==> src/rtl/control_unit_pkg.sv <==
// Shared types, opcode/funct constants and per-instruction control words for the control unit.
package control_signals;

   localparam int unsigned OPCODE_W = 6;
   localparam int unsigned FUNCT_W  = 6;
   localparam int unsigned CTRL_W   = 11;

   typedef enum logic [1:0] {WA_RT = 2'b00, WA_RD = 2'b01, WA_R31 = 2'b10} sel_wa_t;
   typedef enum logic [1:0] {RES_ALU = 2'b00, RES_DMEM = 2'b01, RES_PC4 = 2'b10} sel_result_t;
   typedef enum logic [1:0] {PC_PLUS4 = 2'b00, PC_BRANCH = 2'b01, PC_JUMP = 2'b10, PC_RS = 2'b11} sel_pc_t;
   typedef enum logic [1:0] {ALU_ADD = 2'b00, ALU_SUB = 2'b01, ALU_FUNCT = 2'b10, ALU_RSVD = 2'b11} alu_op_t;

   // MSB to LSB: rf_we, sel_wa, sel_alu_b, dmem_we, sel_result, sel_pc, alu_op
   typedef struct packed {
      logic        rf_we;
      sel_wa_t     sel_wa;
      logic        sel_alu_b;
      logic        dmem_we;
      sel_result_t sel_result;
      sel_pc_t     sel_pc;
      alu_op_t     alu_op;
   } control_t;

   localparam logic [OPCODE_W-1:0] OP_RTYPE = 6'h00;
   localparam logic [OPCODE_W-1:0] OP_J     = 6'h02;
   localparam logic [OPCODE_W-1:0] OP_JAL   = 6'h03;
   localparam logic [OPCODE_W-1:0] OP_BEQ   = 6'h04;
   localparam logic [OPCODE_W-1:0] OP_ADDI  = 6'h08;
   localparam logic [OPCODE_W-1:0] OP_LW    = 6'h23;
   localparam logic [OPCODE_W-1:0] OP_SW    = 6'h2B;
   localparam logic [OPCODE_W-1:0] OP_NOP   = 6'h3F;
   localparam logic [FUNCT_W-1:0]  FUNCT_JR = 6'h08;

   localparam control_t LWc    = control_t'(11'b1_00_1_0_01_00_00);
   localparam control_t SWc    = control_t'(11'b0_00_1_1_00_00_00);
   localparam control_t ADDIc  = control_t'(11'b1_00_1_0_00_00_00);
   localparam control_t Jc     = control_t'(11'b0_00_0_0_00_10_00);
   localparam control_t JALc   = control_t'(11'b1_10_0_0_10_10_00);
   localparam control_t BEQNc  = control_t'(11'b0_00_0_0_00_00_01);
   localparam control_t BEQYc  = control_t'(11'b0_00_0_0_00_01_01);
   localparam control_t RTYPEc = control_t'(11'b1_01_0_0_00_00_10);
   localparam control_t JRc    = control_t'(11'b0_00_0_0_00_11_00);
   localparam control_t NOPc   = control_t'(11'b0_00_0_0_00_00_00);

endpackage

==> src/rtl/control_unit_if.sv <==
// Control word carried as individual fields, driven by the control unit and read by the datapath.
interface ControlBus;
   import control_signals::*;

   logic        rf_we;
   sel_wa_t     sel_wa;
   logic        sel_alu_b;
   logic        dmem_we;
   sel_result_t sel_result;
   sel_pc_t     sel_pc;
   alu_op_t     alu_op;

   modport driver   (output rf_we, sel_wa, sel_alu_b, dmem_we, sel_result, sel_pc, alu_op);
   modport receiver (input  rf_we, sel_wa, sel_alu_b, dmem_we, sel_result, sel_pc, alu_op);
endinterface

==> src/rtl/control_unit_main_decoder.sv <==
// Zero-independent opcode/funct decode; BEQ is emitted as not-taken and flagged for branch resolution.
module main_decoder
   import control_signals::*;
(
   input  logic [OPCODE_W-1:0] opcode,
   input  logic [FUNCT_W-1:0]  funct,
   output control_t            ctrl_c,
   output logic                branch_c,
   output logic                illegal_c
);

   always_comb begin
      ctrl_c    = NOPc;
      branch_c  = 1'b0;
      illegal_c = 1'b0;
      case (opcode)
         OP_RTYPE: ctrl_c = (funct == FUNCT_JR) ? JRc : RTYPEc;
         OP_J:     ctrl_c = Jc;
         OP_JAL:   ctrl_c = JALc;
         OP_BEQ: begin
            ctrl_c   = BEQNc;
            branch_c = 1'b1;
         end
         OP_ADDI:  ctrl_c = ADDIc;
         OP_LW:    ctrl_c = LWc;
         OP_SW:    ctrl_c = SWc;
         OP_NOP:   ctrl_c = NOPc;
         default:  illegal_c = 1'b1;
      endcase
   end

endmodule

==> src/rtl/control_unit.sv <==
// Instruction control unit: decode, BEQ resolution on zero, sticky illegal_op flag.
// Define CONTROL_UNIT_REG_OUT_EN to register control_bus (one cycle of latency).
module control_unit
   import control_signals::*;
(
   input  logic                clock,
   input  logic                reset_n,
   input  logic [OPCODE_W-1:0] opcode,
   input  logic [FUNCT_W-1:0]  funct,
   input  logic                zero,
   ControlBus.driver           control_bus,
   output logic                illegal_op
);

   control_t   dec_ctrl;
   control_t   ctrl_next;
   control_t   ctrl_out;
   logic       is_branch;
   logic       is_illegal;
   logic [1:0] rst_sync;
   logic       rst_int_n;

   main_decoder u_main_decoder (
      .opcode    (opcode),
      .funct     (funct),
      .ctrl_c    (dec_ctrl),
      .branch_c  (is_branch),
      .illegal_c (is_illegal)
   );

   // Reset asserts asynchronously, releases on a clock edge
   always_ff @(posedge clock or negedge reset_n) begin
      if (!reset_n) rst_sync <= 2'b00;
      else          rst_sync <= {rst_sync[0], 1'b1};
   end
   assign rst_int_n = rst_sync[1];

   always_comb begin
      ctrl_next = dec_ctrl;
      if (is_branch && zero) ctrl_next.sel_pc = PC_BRANCH;
   end

   always_ff @(posedge clock or negedge rst_int_n) begin
      if (!rst_int_n)      illegal_op <= 1'b0;
      else if (is_illegal) illegal_op <= 1'b1;
   end

`ifdef CONTROL_UNIT_REG_OUT_EN
   control_t ctrl_q;

   always_ff @(posedge clock or negedge rst_int_n) begin
      if (!rst_int_n) ctrl_q <= NOPc;
      else            ctrl_q <= ctrl_next;
   end
   assign ctrl_out = ctrl_q;
`else
   assign ctrl_out = ctrl_next;
`endif

   assign control_bus.rf_we      = ctrl_out.rf_we;
   assign control_bus.sel_wa     = ctrl_out.sel_wa;
   assign control_bus.sel_alu_b  = ctrl_out.sel_alu_b;
   assign control_bus.dmem_we    = ctrl_out.dmem_we;
   assign control_bus.sel_result = ctrl_out.sel_result;
   assign control_bus.sel_pc     = ctrl_out.sel_pc;
   assign control_bus.alu_op     = ctrl_out.alu_op;

endmodule

==> src/flat_wrapper.sv <==
// flat-port wrapper written by rule: the top's interface ports become plain ports
module control_unit_flat import control_signals::*;
  (clock, reset_n, opcode, funct, zero, illegal_op, control_bus_rf_we, control_bus_sel_wa, control_bus_sel_alu_b, control_bus_dmem_we, control_bus_sel_result, control_bus_sel_pc, control_bus_alu_op);
  ControlBus control_bus_i ();
  input  logic clock;
  input  logic reset_n;
  input  logic [OPCODE_W-1:0] opcode;
  input  logic [FUNCT_W-1:0] funct;
  input  logic zero;
  output logic illegal_op;
  output wire logic [$bits(control_bus_i.rf_we)-1:0] control_bus_rf_we;
  output wire logic [$bits(control_bus_i.sel_wa)-1:0] control_bus_sel_wa;
  output wire logic [$bits(control_bus_i.sel_alu_b)-1:0] control_bus_sel_alu_b;
  output wire logic [$bits(control_bus_i.dmem_we)-1:0] control_bus_dmem_we;
  output wire logic [$bits(control_bus_i.sel_result)-1:0] control_bus_sel_result;
  output wire logic [$bits(control_bus_i.sel_pc)-1:0] control_bus_sel_pc;
  output wire logic [$bits(control_bus_i.alu_op)-1:0] control_bus_alu_op;
  assign control_bus_rf_we = control_bus_i.rf_we;
  assign control_bus_sel_wa = control_bus_i.sel_wa;
  assign control_bus_sel_alu_b = control_bus_i.sel_alu_b;
  assign control_bus_dmem_we = control_bus_i.dmem_we;
  assign control_bus_sel_result = control_bus_i.sel_result;
  assign control_bus_sel_pc = control_bus_i.sel_pc;
  assign control_bus_alu_op = control_bus_i.alu_op;
  control_unit u_core (.clock(clock), .reset_n(reset_n), .opcode(opcode), .funct(funct), .zero(zero), .control_bus(control_bus_i), .illegal_op(illegal_op));
endmodule
==> config.mk <==
export PLATFORM = ihp-sg13g2
export DESIGN_NAME = control_unit_flat
export DESIGN_NICKNAME = d
export VERILOG_FILES = /design/src/rtl/control_unit_pkg.sv /design/src/rtl/control_unit_if.sv /design/src/rtl/control_unit_main_decoder.sv /design/src/rtl/control_unit.sv /design/src/flat_wrapper.sv
export SDC_FILE = /design/constraint.sdc
export NUM_CORES = 1
export LEC_CHECK = 0
export BUFFER_PORTS_ARGS = -buffer_cell sg13g2_buf_4
export CAP_MARGIN = 15
export CELL_PAD_IN_SITES_DETAIL_PLACEMENT = 1
export CELL_PAD_IN_SITES_GLOBAL_PLACEMENT = 1
export CORE_AREA = 25 25 88 91
export CTS_CLUSTER_SIZE = 5
export DETAILED_ROUTE_END_ITERATION = 6
export DIE_AREA = 0 0 113 116
export PLACE_DENSITY_LB_ADDON = 0.1
export SLEW_MARGIN = 20
export SYNTH_ARGS = -nofsm -noshare
export SYNTH_HDL_FRONTEND = slang
export SYNTH_SLANG_ARGS = --single-unit
==> constraint.sdc <==
create_clock -name clock -period 2 [get_ports clock]
set_input_delay 0.3 -clock clock [delete_from_list [all_inputs] [get_ports clock]]
set_output_delay 0.3 -clock clock [all_outputs]
set_load 0.02 [all_outputs]
# Yosys cells after proc, flatten, opt, wreduce, memory -nomap -nowiden
# Index checks and enable logic that the tools add are counted.
# op_classes
addsub	0
n_mul	0
n_div	0
magnitude_cmp	0
eq_ne	8
shift	0
mux	4
bitwise_logic	0
reduce_logical	3
# ops
op	count
case mux 11 bit (7 select lines)	1
equality test 6 bit, second input constant	3
equality test 6 x 2 -> 1 bit, second input constant	2
equality test 6 x 4 -> 1 bit, second input constant	2
two-way mux 11 bit	1
OR reduction 8 bit	1
equality test 6 x 3 -> 1 bit, second input constant	1
logical NOT 6 bit	1
two-way mux 2 bit	1
logical AND 1 bit	1
two-way mux 1 bit	1
# word_totals
ff_bits	3
latch_bits	0
ram_bits	0
romBits	0
in_bits	15
output_inout_bits	12
n_memories	0

# Longest topological paths before layout
# Gate-level depths: netlist of run 1.
# depth
word_depth	4
ltp_mapped	5
mapped_depth_nobuf	4

# By module
# A second synthesis of run 1 with hierarchy kept.
# unflattened
cells_unflattened	47
area_unflattened_um2	575.2
# by_module_without_submodules
mod	n_inst	cells_per_inst	area_per_inst_um2	seq_area_each_um2
main_decoder	1	39	382.8	0.0
control_unit	1	8	192.3	147.0

# Worst setup path before layout of run 1
# Ideal clock, no wire load.
# synth_timing
path_kind	in2out
startpoint	input port opcode[3]
endpoint	output port control_bus_sel_wa[0]
t_arrival_ns	0.958
t_required_ns	1.700
slack_ns	0.742
stages	5
cell_sequence	nor4_2 and2_1 nand2_1 nor2_1 buf_1
# synth_between
elab_chain_cells	2
elab_cells_between_ends	8
classes_between	6 x eq/ne; 1 x mux; 1 x reduce/logical
# synth_lines
element	line	rtl
from (decl)	flat_wrapper.sv:7	input logic [OPCODE_W-1:0] opcode;
equality test 6 bit (tied with other cells)	control_unit_main_decoder.sv:16	case (opcode)
case mux 11 bit (7 select lines) (*)	control_unit_main_decoder.sv:16	
to (decl)	flat_wrapper.sv:12	output wire logic [$bits(control_bus_i.sel_wa)-1:0] control_bus_sel_wa;
# Every way passes the cells marked *; elsewhere a longest branch is shown, timed or not.

# Final worst setup path of run 1
# layout_timing
startpoint	input port funct[0]
endpoint	output port control_bus_sel_pc[0]
# layout_between
elab_chain_cells	4
# layout_lines
element	line	rtl
from (decl)	flat_wrapper.sv:8	input logic [FUNCT_W-1:0] funct;
equality test 6 x 4 -> 1 bit	control_unit_main_decoder.sv:17	OP_RTYPE: ctrl_c = (funct == FUNCT_JR) ? JRc : RTYPEc;
two-way mux 11 bit	control_unit_main_decoder.sv:17	
case mux 11 bit (7 select lines)	control_unit_main_decoder.sv:16	
two-way mux 2 bit	control_unit.sv:40	if (is_branch && zero) ctrl_next.sel_pc = PC_BRANCH;
to (decl)	flat_wrapper.sv:16	output wire logic [$bits(control_bus_i.sel_pc)-1:0] control_bus_sel_pc;
# Every way passes these cells.

==> Flow_metrics.wiki, run 1 <==
{| class="wikitable"
! Metric !! Value
|-
| Status || complete, no violations
|-
| Violation count after the first detailed-routing iteration || 19
|-
| Final cell area excluding filler cells || 920 um2
|-
| Number of max-fanout violations in the final report || 0
|-
| Overall routing resource usage || 1.88%
|-
| Cell Pwr Density || 179 nW/um2
|-
| Largest area contributor in the netlist || sg13g2_dfrbpq_1
|-
| Final cell count without fillers || 70
|-
| Initial antenna violation count || 0
|-
| Path class of the lowest-slack min-delay path || reg2reg
|-
| Clock sink total || 3
|-
| Final weighted congestion in routability-driven placement || 0.508
|-
| Cell at the root of the clock tree || sg13g2_buf_2
|-
| Final-report hold violation count || 0
|-
| Leakage power of the design || 0.192 uW
|-
| Layout Skew || 1.62 ps
|-
| CORE AREA || 4010 um2
|-
| Overflow left after global routing || 0
|-
| Startpoint Class || primary input
|-
| Cts hold-fix bufs || 0
|-
| Die boundary width || 113 um
|-
| Worst-Margin Slew || 199 ps
|-
| Number of nets in the layout || 86
|-
| Area growth syn-to-layout || 77.9%
|-
| Top FF cell, synth || sg13g2_dfrbpq_1
|-
| Post-Syn Area || 517 um2
|-
| Floorplan die height || 116 um
|-
| Cell Count Post-Placement || 66
|-
| Total negative slack || 0 ps
|-
| Post-CTS Setup Bufs || 0
|-
| Post-layout minimum cycle time || 1290 ps
|-
| Port Buffer Count || 26
|-
| Synthesis-stage register bit count || 3
|-
| H-tree lvl count || 1
|-
| DP Worst Slack || 690 ps
|-
| Clock insertion delay at the later pin of the skew report || 130 ps
|-
| Critical path required time || 1700 ps
|-
| Internal cell power || 131 uW
|-
| RSZ-0062 raised after global routing || no
|-
| Antenna Violating Nets Remaining || 0
|-
| Count of cells resized by post-cts repair || 0
|-
| Fill count || 316
|-
| Start-to-end type of the worst setup path || in2out
|-
| Die area || 13100 um2
|-
| Std cell rows || 17
|-
| Maximum fanout along the worst path || 3
|-
| First-pass DRT Iterations || 2
|-
| Number of setup violations in the final report || 0
|-
| Crit path arrival time || 990 ps
|-
| Switching power as a share of total power || 20.2%
|-
| Global-route wire length before repair || 2560 um
|-
| TritonCTS clock tree || built
|-
| Via count || 342
|-
| Maximum root-to-sink buffer count || 2
|-
| Clock Pin Slew Worst Setup and Hold Paths || 30 ps
|-
| Vias in the first global route || 384
|-
| Fraction of layout cells with a size suffix above 1 || 45.7%
|-
| Pin count of the biggest net entering global routing || 9
|-
| Top-area cell type share of the netlist area || 28.4%
|-
| Placed cell areas || 887 um2
|-
| Sequential Power Share || 48.2%
|-
| Post-Synthesis Net Count || 56
|-
| Max Clock Freq || 775 MHz
|-
| Effective utilization at floorplan || 12.9%
|-
| Combinational group share of total power || 22.5%
|-
| Maximum VDD drop || 0.00166 V
|-
| Mean instance size in the synthesized netlist || 12.6 um2
|-
| Number of clock buffers inserted by TritonCTS || 3
|-
| Number of antenna diodes || 0
|-
| Top cells by instance count after synthesis || 4 x sg13g2_and2_1, 4 x sg13g2_nand2_1, 4 x sg13g2_nor3_1
|-
| Count of boundary I/O pins || 27
|-
| HPWL after DPL || 1710 um
|-
| Worst slew margin relative to its limit || 92.1%
|-
| Number of warnings printed during yosys synthesis || 1
|-
| Max-capacitance violation count || 0
|-
| Well-tap cell count || 0
|-
| Max Transition Viols Final || 0
|-
| Net switching power figure || 33.2 uW
|-
| Sequential element share of the synthesized area || 28.4%
|-
| Clock Power Share || 29.3%
|-
| Fin crit share || 64.5%
|-
| Post-synthesis cell count || 41
|-
| Final routed wirelength across all metal layers || 1840 um
|-
| Largest cells by area after synthesis || sg13g2_dfrbpq_1 28%, sg13g2_nor4_2 8.4%, sg13g2_and2_1 7.0%
|-
| Number of remaining DRC errors || 0
|-
| Type of element capturing the critical path || output port
|-
| Count of different cell masters after synthesis || 22
|-
| Routed wirelength normalized by instance count || 26.2 um
|-
| Vias per cell || 4.89
|-
| Crit path setup slack, layout || 710 ps
|}
[worst max-delay path, stage by stage]
cell	delay, ps
sg13g2_buf_4	60
sg13g2_nor4_2	130
sg13g2_nand3b_1	170
sg13g2_o21ai_1	120
sg13g2_and2_1	110
sg13g2_buf_4	100
[state kept, by name, indices dropped and copies added (netlist names)]
signal             count
u_core.illegal_op      1
u_core.rst_sync        2
[power groups by stage]
| stage | sequential, uW | combinational, uW | clock [uW] |
|---|---|---|---|
| floorplan | 79.7 | 11.3 | 0 |
| global placement | 79.8 | 37.6 | 0 |
| detailed placement | 79.8 | 37.5 | 0 |
| CTS | 79.2 | 37.7 | 50.5 |
| global route | 79.1 | 40.4 | 58.2 |
| finish | 79.2 | 37.0 | 48.2 |
[cell usage in the layout (no fill, tap or decap)]
cell type         n
sg13g2_or3_1      1
sg13g2_nand3_1    1
sg13g2_buf_4     26
sg13g2_a21oi_1    3
sg13g2_nor2b_1    1
sg13g2_buf_2      3
sg13g2_nor4_2     2
sg13g2_a21o_1     1
sg13g2_inv_1      3
sg13g2_o21ai_1    2
sg13g2_or2_1      1
sg13g2_nor3_1     4
sg13g2_dfrbpq_1   3
sg13g2_mux2_1     1
sg13g2_and2_1     4
sg13g2_nand2b_1   1
sg13g2_inv_2      1
sg13g2_or4_1      1
sg13g2_nor4_1     1
sg13g2_nor2_1     3
sg13g2_buf_1      1
sg13g2_nand3b_1   1
sg13g2_tiehi      1
sg13g2_nand2_1    4
[cell families (layout without fill, tap and decap cells)]
logic type	count (synthesis)	in the layout	synth area share [%]
AND/OR/NAND/NOR	25	25	49.1
AO/OA/AOI/OAI	6	6	11.2
buffers and inverters	5	34	6.32
flip-flops	3	3	28.4
other	1	1	1.40
multiplexers	1	1	3.51
[metrics by stage]
step	total power (uW)	utilization (%)	hold WS (ps)
after floorplan	91.0	-	184
final	164	22.9	195
after CTS	167	22.9	198
after global placement	117	22.1	188
after global routing	178	22.9	201
after detailed placement	117	22.1	190
[final timing paths]
kind / from / to / slack (ps) / depth (start not counted)
worst max-delay path: funct[0] / control_bus_sel_pc[0] / 710 / 6
max in group asynchronous: reset_n / u_core.rst_sync[1] / 1640 / 1
min in group asynchronous: u_core.rst_sync[1] / u_core.illegal_op / 280 / 0
worst max register to register: u_core.illegal_op / u_core.illegal_op / 1470 / 2
worst min register to register: u_core.rst_sync[0] / u_core.rst_sync[1] / 200 / 0
worst min-delay path: u_core.rst_sync[0] / u_core.rst_sync[1] / 200 / 0
[routing by layer]
layer / track usage, % / wire, um / up-vias
Metal5: 0 / 0 / -
Metal4: 0 / 0 / 0
Metal3: 3.05 / 790 / 0
Metal2: 4.61 / 1050 / 141
Metal1: - / - / 201
[layout make-up]
class                   count  area [um2]  area share [%]
repair buffers             27         385            41.8
clock buffers               3        27.2            2.96
inverters                   3        18.1            1.97
tie cells                   1        7.26           0.789
flip-flops and latches      3         147            16.0
multi-input cells          32         330            35.9
clock inverters             1        5.44           0.592
Power figures use the tool's default switching activity.
==> run 2: changes to the inputs <==
Settings changed: ABC_AREA set to 1.
Clock period 2 ns to 1.15 ns, I/O delays scaled along.
==> run 2 against run 1 <==
Effect of this change: worst setup slack worse by 550 ps; combinational power up 52%; hold slack better by 0.82 ps; sequential power up 74%; design area down 2.0%; critical path type unchanged; critical endpoint is now control_bus_sel_wa[0].
==> Flow_metrics.wiki, run 2 <==
{| class="wikitable"
! Metric !! Value
|-
| Maximum root-to-sink buffer count || 2
|-
| Vias in the first global route || 432
|-
| Well-tap cell count || 0
|-
| Die area || 13100 um2
|-
| Count of cells resized by post-cts repair || 0
|-
| Overall routing resource usage || 2.00%
|-
| Worst slew margin relative to its limit || 94.8%
|-
| Largest area contributor in the netlist || sg13g2_dfrbpq_1
|-
| Count of different cell masters after synthesis || 12
|-
| Max Transition Viols Final || 0
|-
| Layout Skew || 1.99 ps
|-
| RSZ-0062 raised after global routing || no
|-
| Final routed wirelength across all metal layers || 1780 um
|-
| Commonest non-fill, non-tap cell in the layout || sg13g2_buf_4
|-
| Worst-Margin Slew || 131 ps
|-
| Number of clock buffers inserted by TritonCTS || 3
|-
| Global-route wire length before repair || 2800 um
|-
| Antenna Violating Nets Remaining || 0
|-
| Clock Pin Slew Worst Setup and Hold Paths || 30 ps
|-
| Largest registers || u_core.rst_sync: 2 flops, u_core.illegal_op: 1 flops
|-
| Most common cell on crit path || sg13g2_buf_4
|-
| Routed wirelength normalized by instance count || 22.5 um
|-
| Top-area cell type share of the netlist area || 29.0%
|-
| Start-to-end type of the worst setup path || in2out
|-
| Switching power as a share of total power || 19.7%
|-
| Post-layout minimum cycle time || 989 ps
|-
| Final weighted congestion in routability-driven placement || 0.494
|-
| Maximum VDD drop || 0.00376 V
|-
| CP max stage delay || 140 ps
|-
| HPWL after DPL || 1630 um
|-
| Count of boundary I/O pins || 27
|-
| Cell Pwr Density || 310 nW/um2
|-
| Number of warnings printed during yosys synthesis || 1
|-
| Internal cell power || 224 uW
|-
| Synthesis-stage register bit count || 3
|-
| Fill count || 324
|-
| Overflow left after global routing || 0
|-
| H-tree lvl count || 1
|-
| Fin crit share || 86.0%
|-
| Post-Syn Area || 506 um2
|-
| Std cell rows || 17
|-
| Post-layout total power || 280 uW
|-
| Vias per cell || 4.66
|-
| Die boundary width || 113 um
|-
| Footprint of the multi-input gates || 278 um2
|-
| Library cell with the highest instance count after synthesis || sg13g2_nand2_1
|-
| Fraction of layout cells with a size suffix above 1 || 39.2%
|-
| FF/Latch Area || 147 um2
|-
| Post-CTS Setup Bufs || 0
|-
| Commonest cells after routing, fill and taps aside || 26 x sg13g2_buf_4, 14 x sg13g2_nand2_1, 12 x sg13g2_inv_1
|-
| Post-Synthesis Net Count || 66
|-
| TritonCTS clock tree || built
|-
| Register ranked first by flip-flop count || u_core.rst_sync
|-
| First-pass DRT Iterations || 2
|-
| Area growth syn-to-layout || 78.1%
|-
| Clock Power Share || 30.6%
|-
| Number of max-fanout violations in the final report || 0
|-
| Leakage power of the design || 0.192 uW
|-
| Clock insertion delay at the later pin of the skew report || 130 ps
|-
| Violation count after the first detailed-routing iteration || 16
|-
| Final-report hold violation count || 0
|-
| CORE AREA || 4010 um2
|-
| Sequential Power Share || 49.3%
|-
| Floorplan die height || 116 um
|-
| Total negative slack || 0 ps
|-
| Number of remaining DRC errors || 0
|-
| Largest cells by area after synthesis || sg13g2_dfrbpq_1 29%, sg13g2_nand2_1 20%, sg13g2_inv_1 12%
|-
| Largest delay share family, worst path || simple AND/OR/NAND/NOR gates
|-
| Initial antenna violation count || 0
|-
| Via count || 368
|-
| Number of setup violations in the final report || 0
|-
| Status || complete, no violations
|-
| Mean instance size in the synthesized netlist || 9.93 um2
|-
| Max-capacitance violation count || 0
|-
| Flip-flop count of the largest register, all copies and words added || 2
|-
| Slowest-stage cell, CP || sg13g2_nand3_1
|-
| Net switching power figure || 55.1 uW
|-
| Clock sink total || 3
|-
| Type of element capturing the critical path || output port
|-
| Critical path required time || 980 ps
|-
| Port Buffer Count || 26
|-
| Post-synthesis cell count || 51
|-
| Crit path arrival time || 820 ps
|-
| Max Clock Freq || 1010 MHz
|-
| Cts hold-fix bufs || 0
|-
| Effective utilization at floorplan || 12.6%
|-
| Top FF cell, synth || sg13g2_dfrbpq_1
|-
| Combinational group share of total power || 20.1%
|-
| CP cell instances || buf_4, nor2_2, nand3_1, nor2_1, nand2_1, inv_1, buf_4
|-
| Pin count of the biggest net entering global routing || 6
|-
| Number of antenna diodes || 0
|-
| Number of buffers and inverters on the critical path || 3
|-
| Maximum fanout along the worst path || 3
|-
| Path class of the lowest-slack min-delay path || reg2reg
|-
| Top cells by instance count after synthesis || 14 x sg13g2_nand2_1, 11 x sg13g2_inv_1, 8 x sg13g2_nor2_1
|-
| Startpoint Class || primary input
|-
| Cell at the root of the clock tree || sg13g2_buf_2
|-
| Sequential element share of the synthesized area || 29.0%
|-
| Number of nets in the layout || 95
|}
run 2: changes by cell type in the layout (fill, tap and decap cells not counted), moves of 3 or more:
cell            change
sg13g2_inv_1        +9
sg13g2_nor3_1       -4
sg13g2_nor2_1       +5
sg13g2_and2_1       -4
sg13g2_nand2_1     +10
sg13g2_a21oi_1      -3
run 2: routing by layer:
metal	track usage, %	wire length (um)	up-vias
Metal1	-	-	204
Metal2	4.61	946	164
Metal3	3.47	829	0
Metal4	0	0	0
Metal5	0	0	-
run 2: area by class of cell:
cell class	instances	share of cell area, %
clock buffer	3	3.02
clock inverter	1	0.604
inverter	11	6.64
multi-input combinational	34	30.8
sequential	3	16.3
tie	1	0.805
timing repair buffer	26	41.9
run 2: metrics by stage:
| step | setup WS [ps] | instance area (um2) | instances | hold slack (ps) | util [%] |
|---|---|---|---|---|---|
| global route | 21.0 | 902 | 79 | 198 | 22.5 |
| CTS | 139 | 902 | 79 | 197 | 22.5 |
| finish | 161 | 902 | 79 | 196 | 22.5 |
| detailed placement | 144 | 869 | 75 | 189 | 21.7 |
| floorplan | 237 | 506 | 51 | 184 | - |
| global placement | 147 | 869 | 75 | 186 | 21.7 |
run 2: worst paths after layout:
check                      slack, ps                    end  depth (start not counted)                from
setup / recovery                 160  control_bus_sel_wa[0]                          7           opcode[5]
hold / removal                   200     u_core.rst_sync[1]                          0  u_core.rst_sync[0]
setup reg to reg                 770      u_core.illegal_op                          2   u_core.illegal_op
hold reg to reg                  200     u_core.rst_sync[1]                          0  u_core.rst_sync[0]
max in group asynchronous        840      u_core.illegal_op                          0  u_core.rst_sync[1]
min in group asynchronous        210     u_core.rst_sync[1]                          1             reset_n
run 2: cell families (layout without fill, tap and decap cells):
| logic type | count (synthesis) | count (layout) | synth area share [%] |
|---|---|---|---|
| and+or+nand+nor | 34 | 34 | 54.8 |
| buffers and inverters | 13 | 41 | 14.7 |
| DFF | 3 | 3 | 29.0 |
| other | 1 | 1 | 1.43 |
run 2: power by group through the flow:
stage | Combinational [uW] | Clock, uW | Sequential, uW
2_1_floorplan | 17.3 | 0 | 139
3_3_place_gp | 56.9 | 0 | 139
3_5_place_dp | 56.9 | 0 | 139
4_1_cts | 57.0 | 88.9 | 138
5_1_grt | 62.6 | 99.1 | 138
6_report | 56.3 | 85.7 | 138
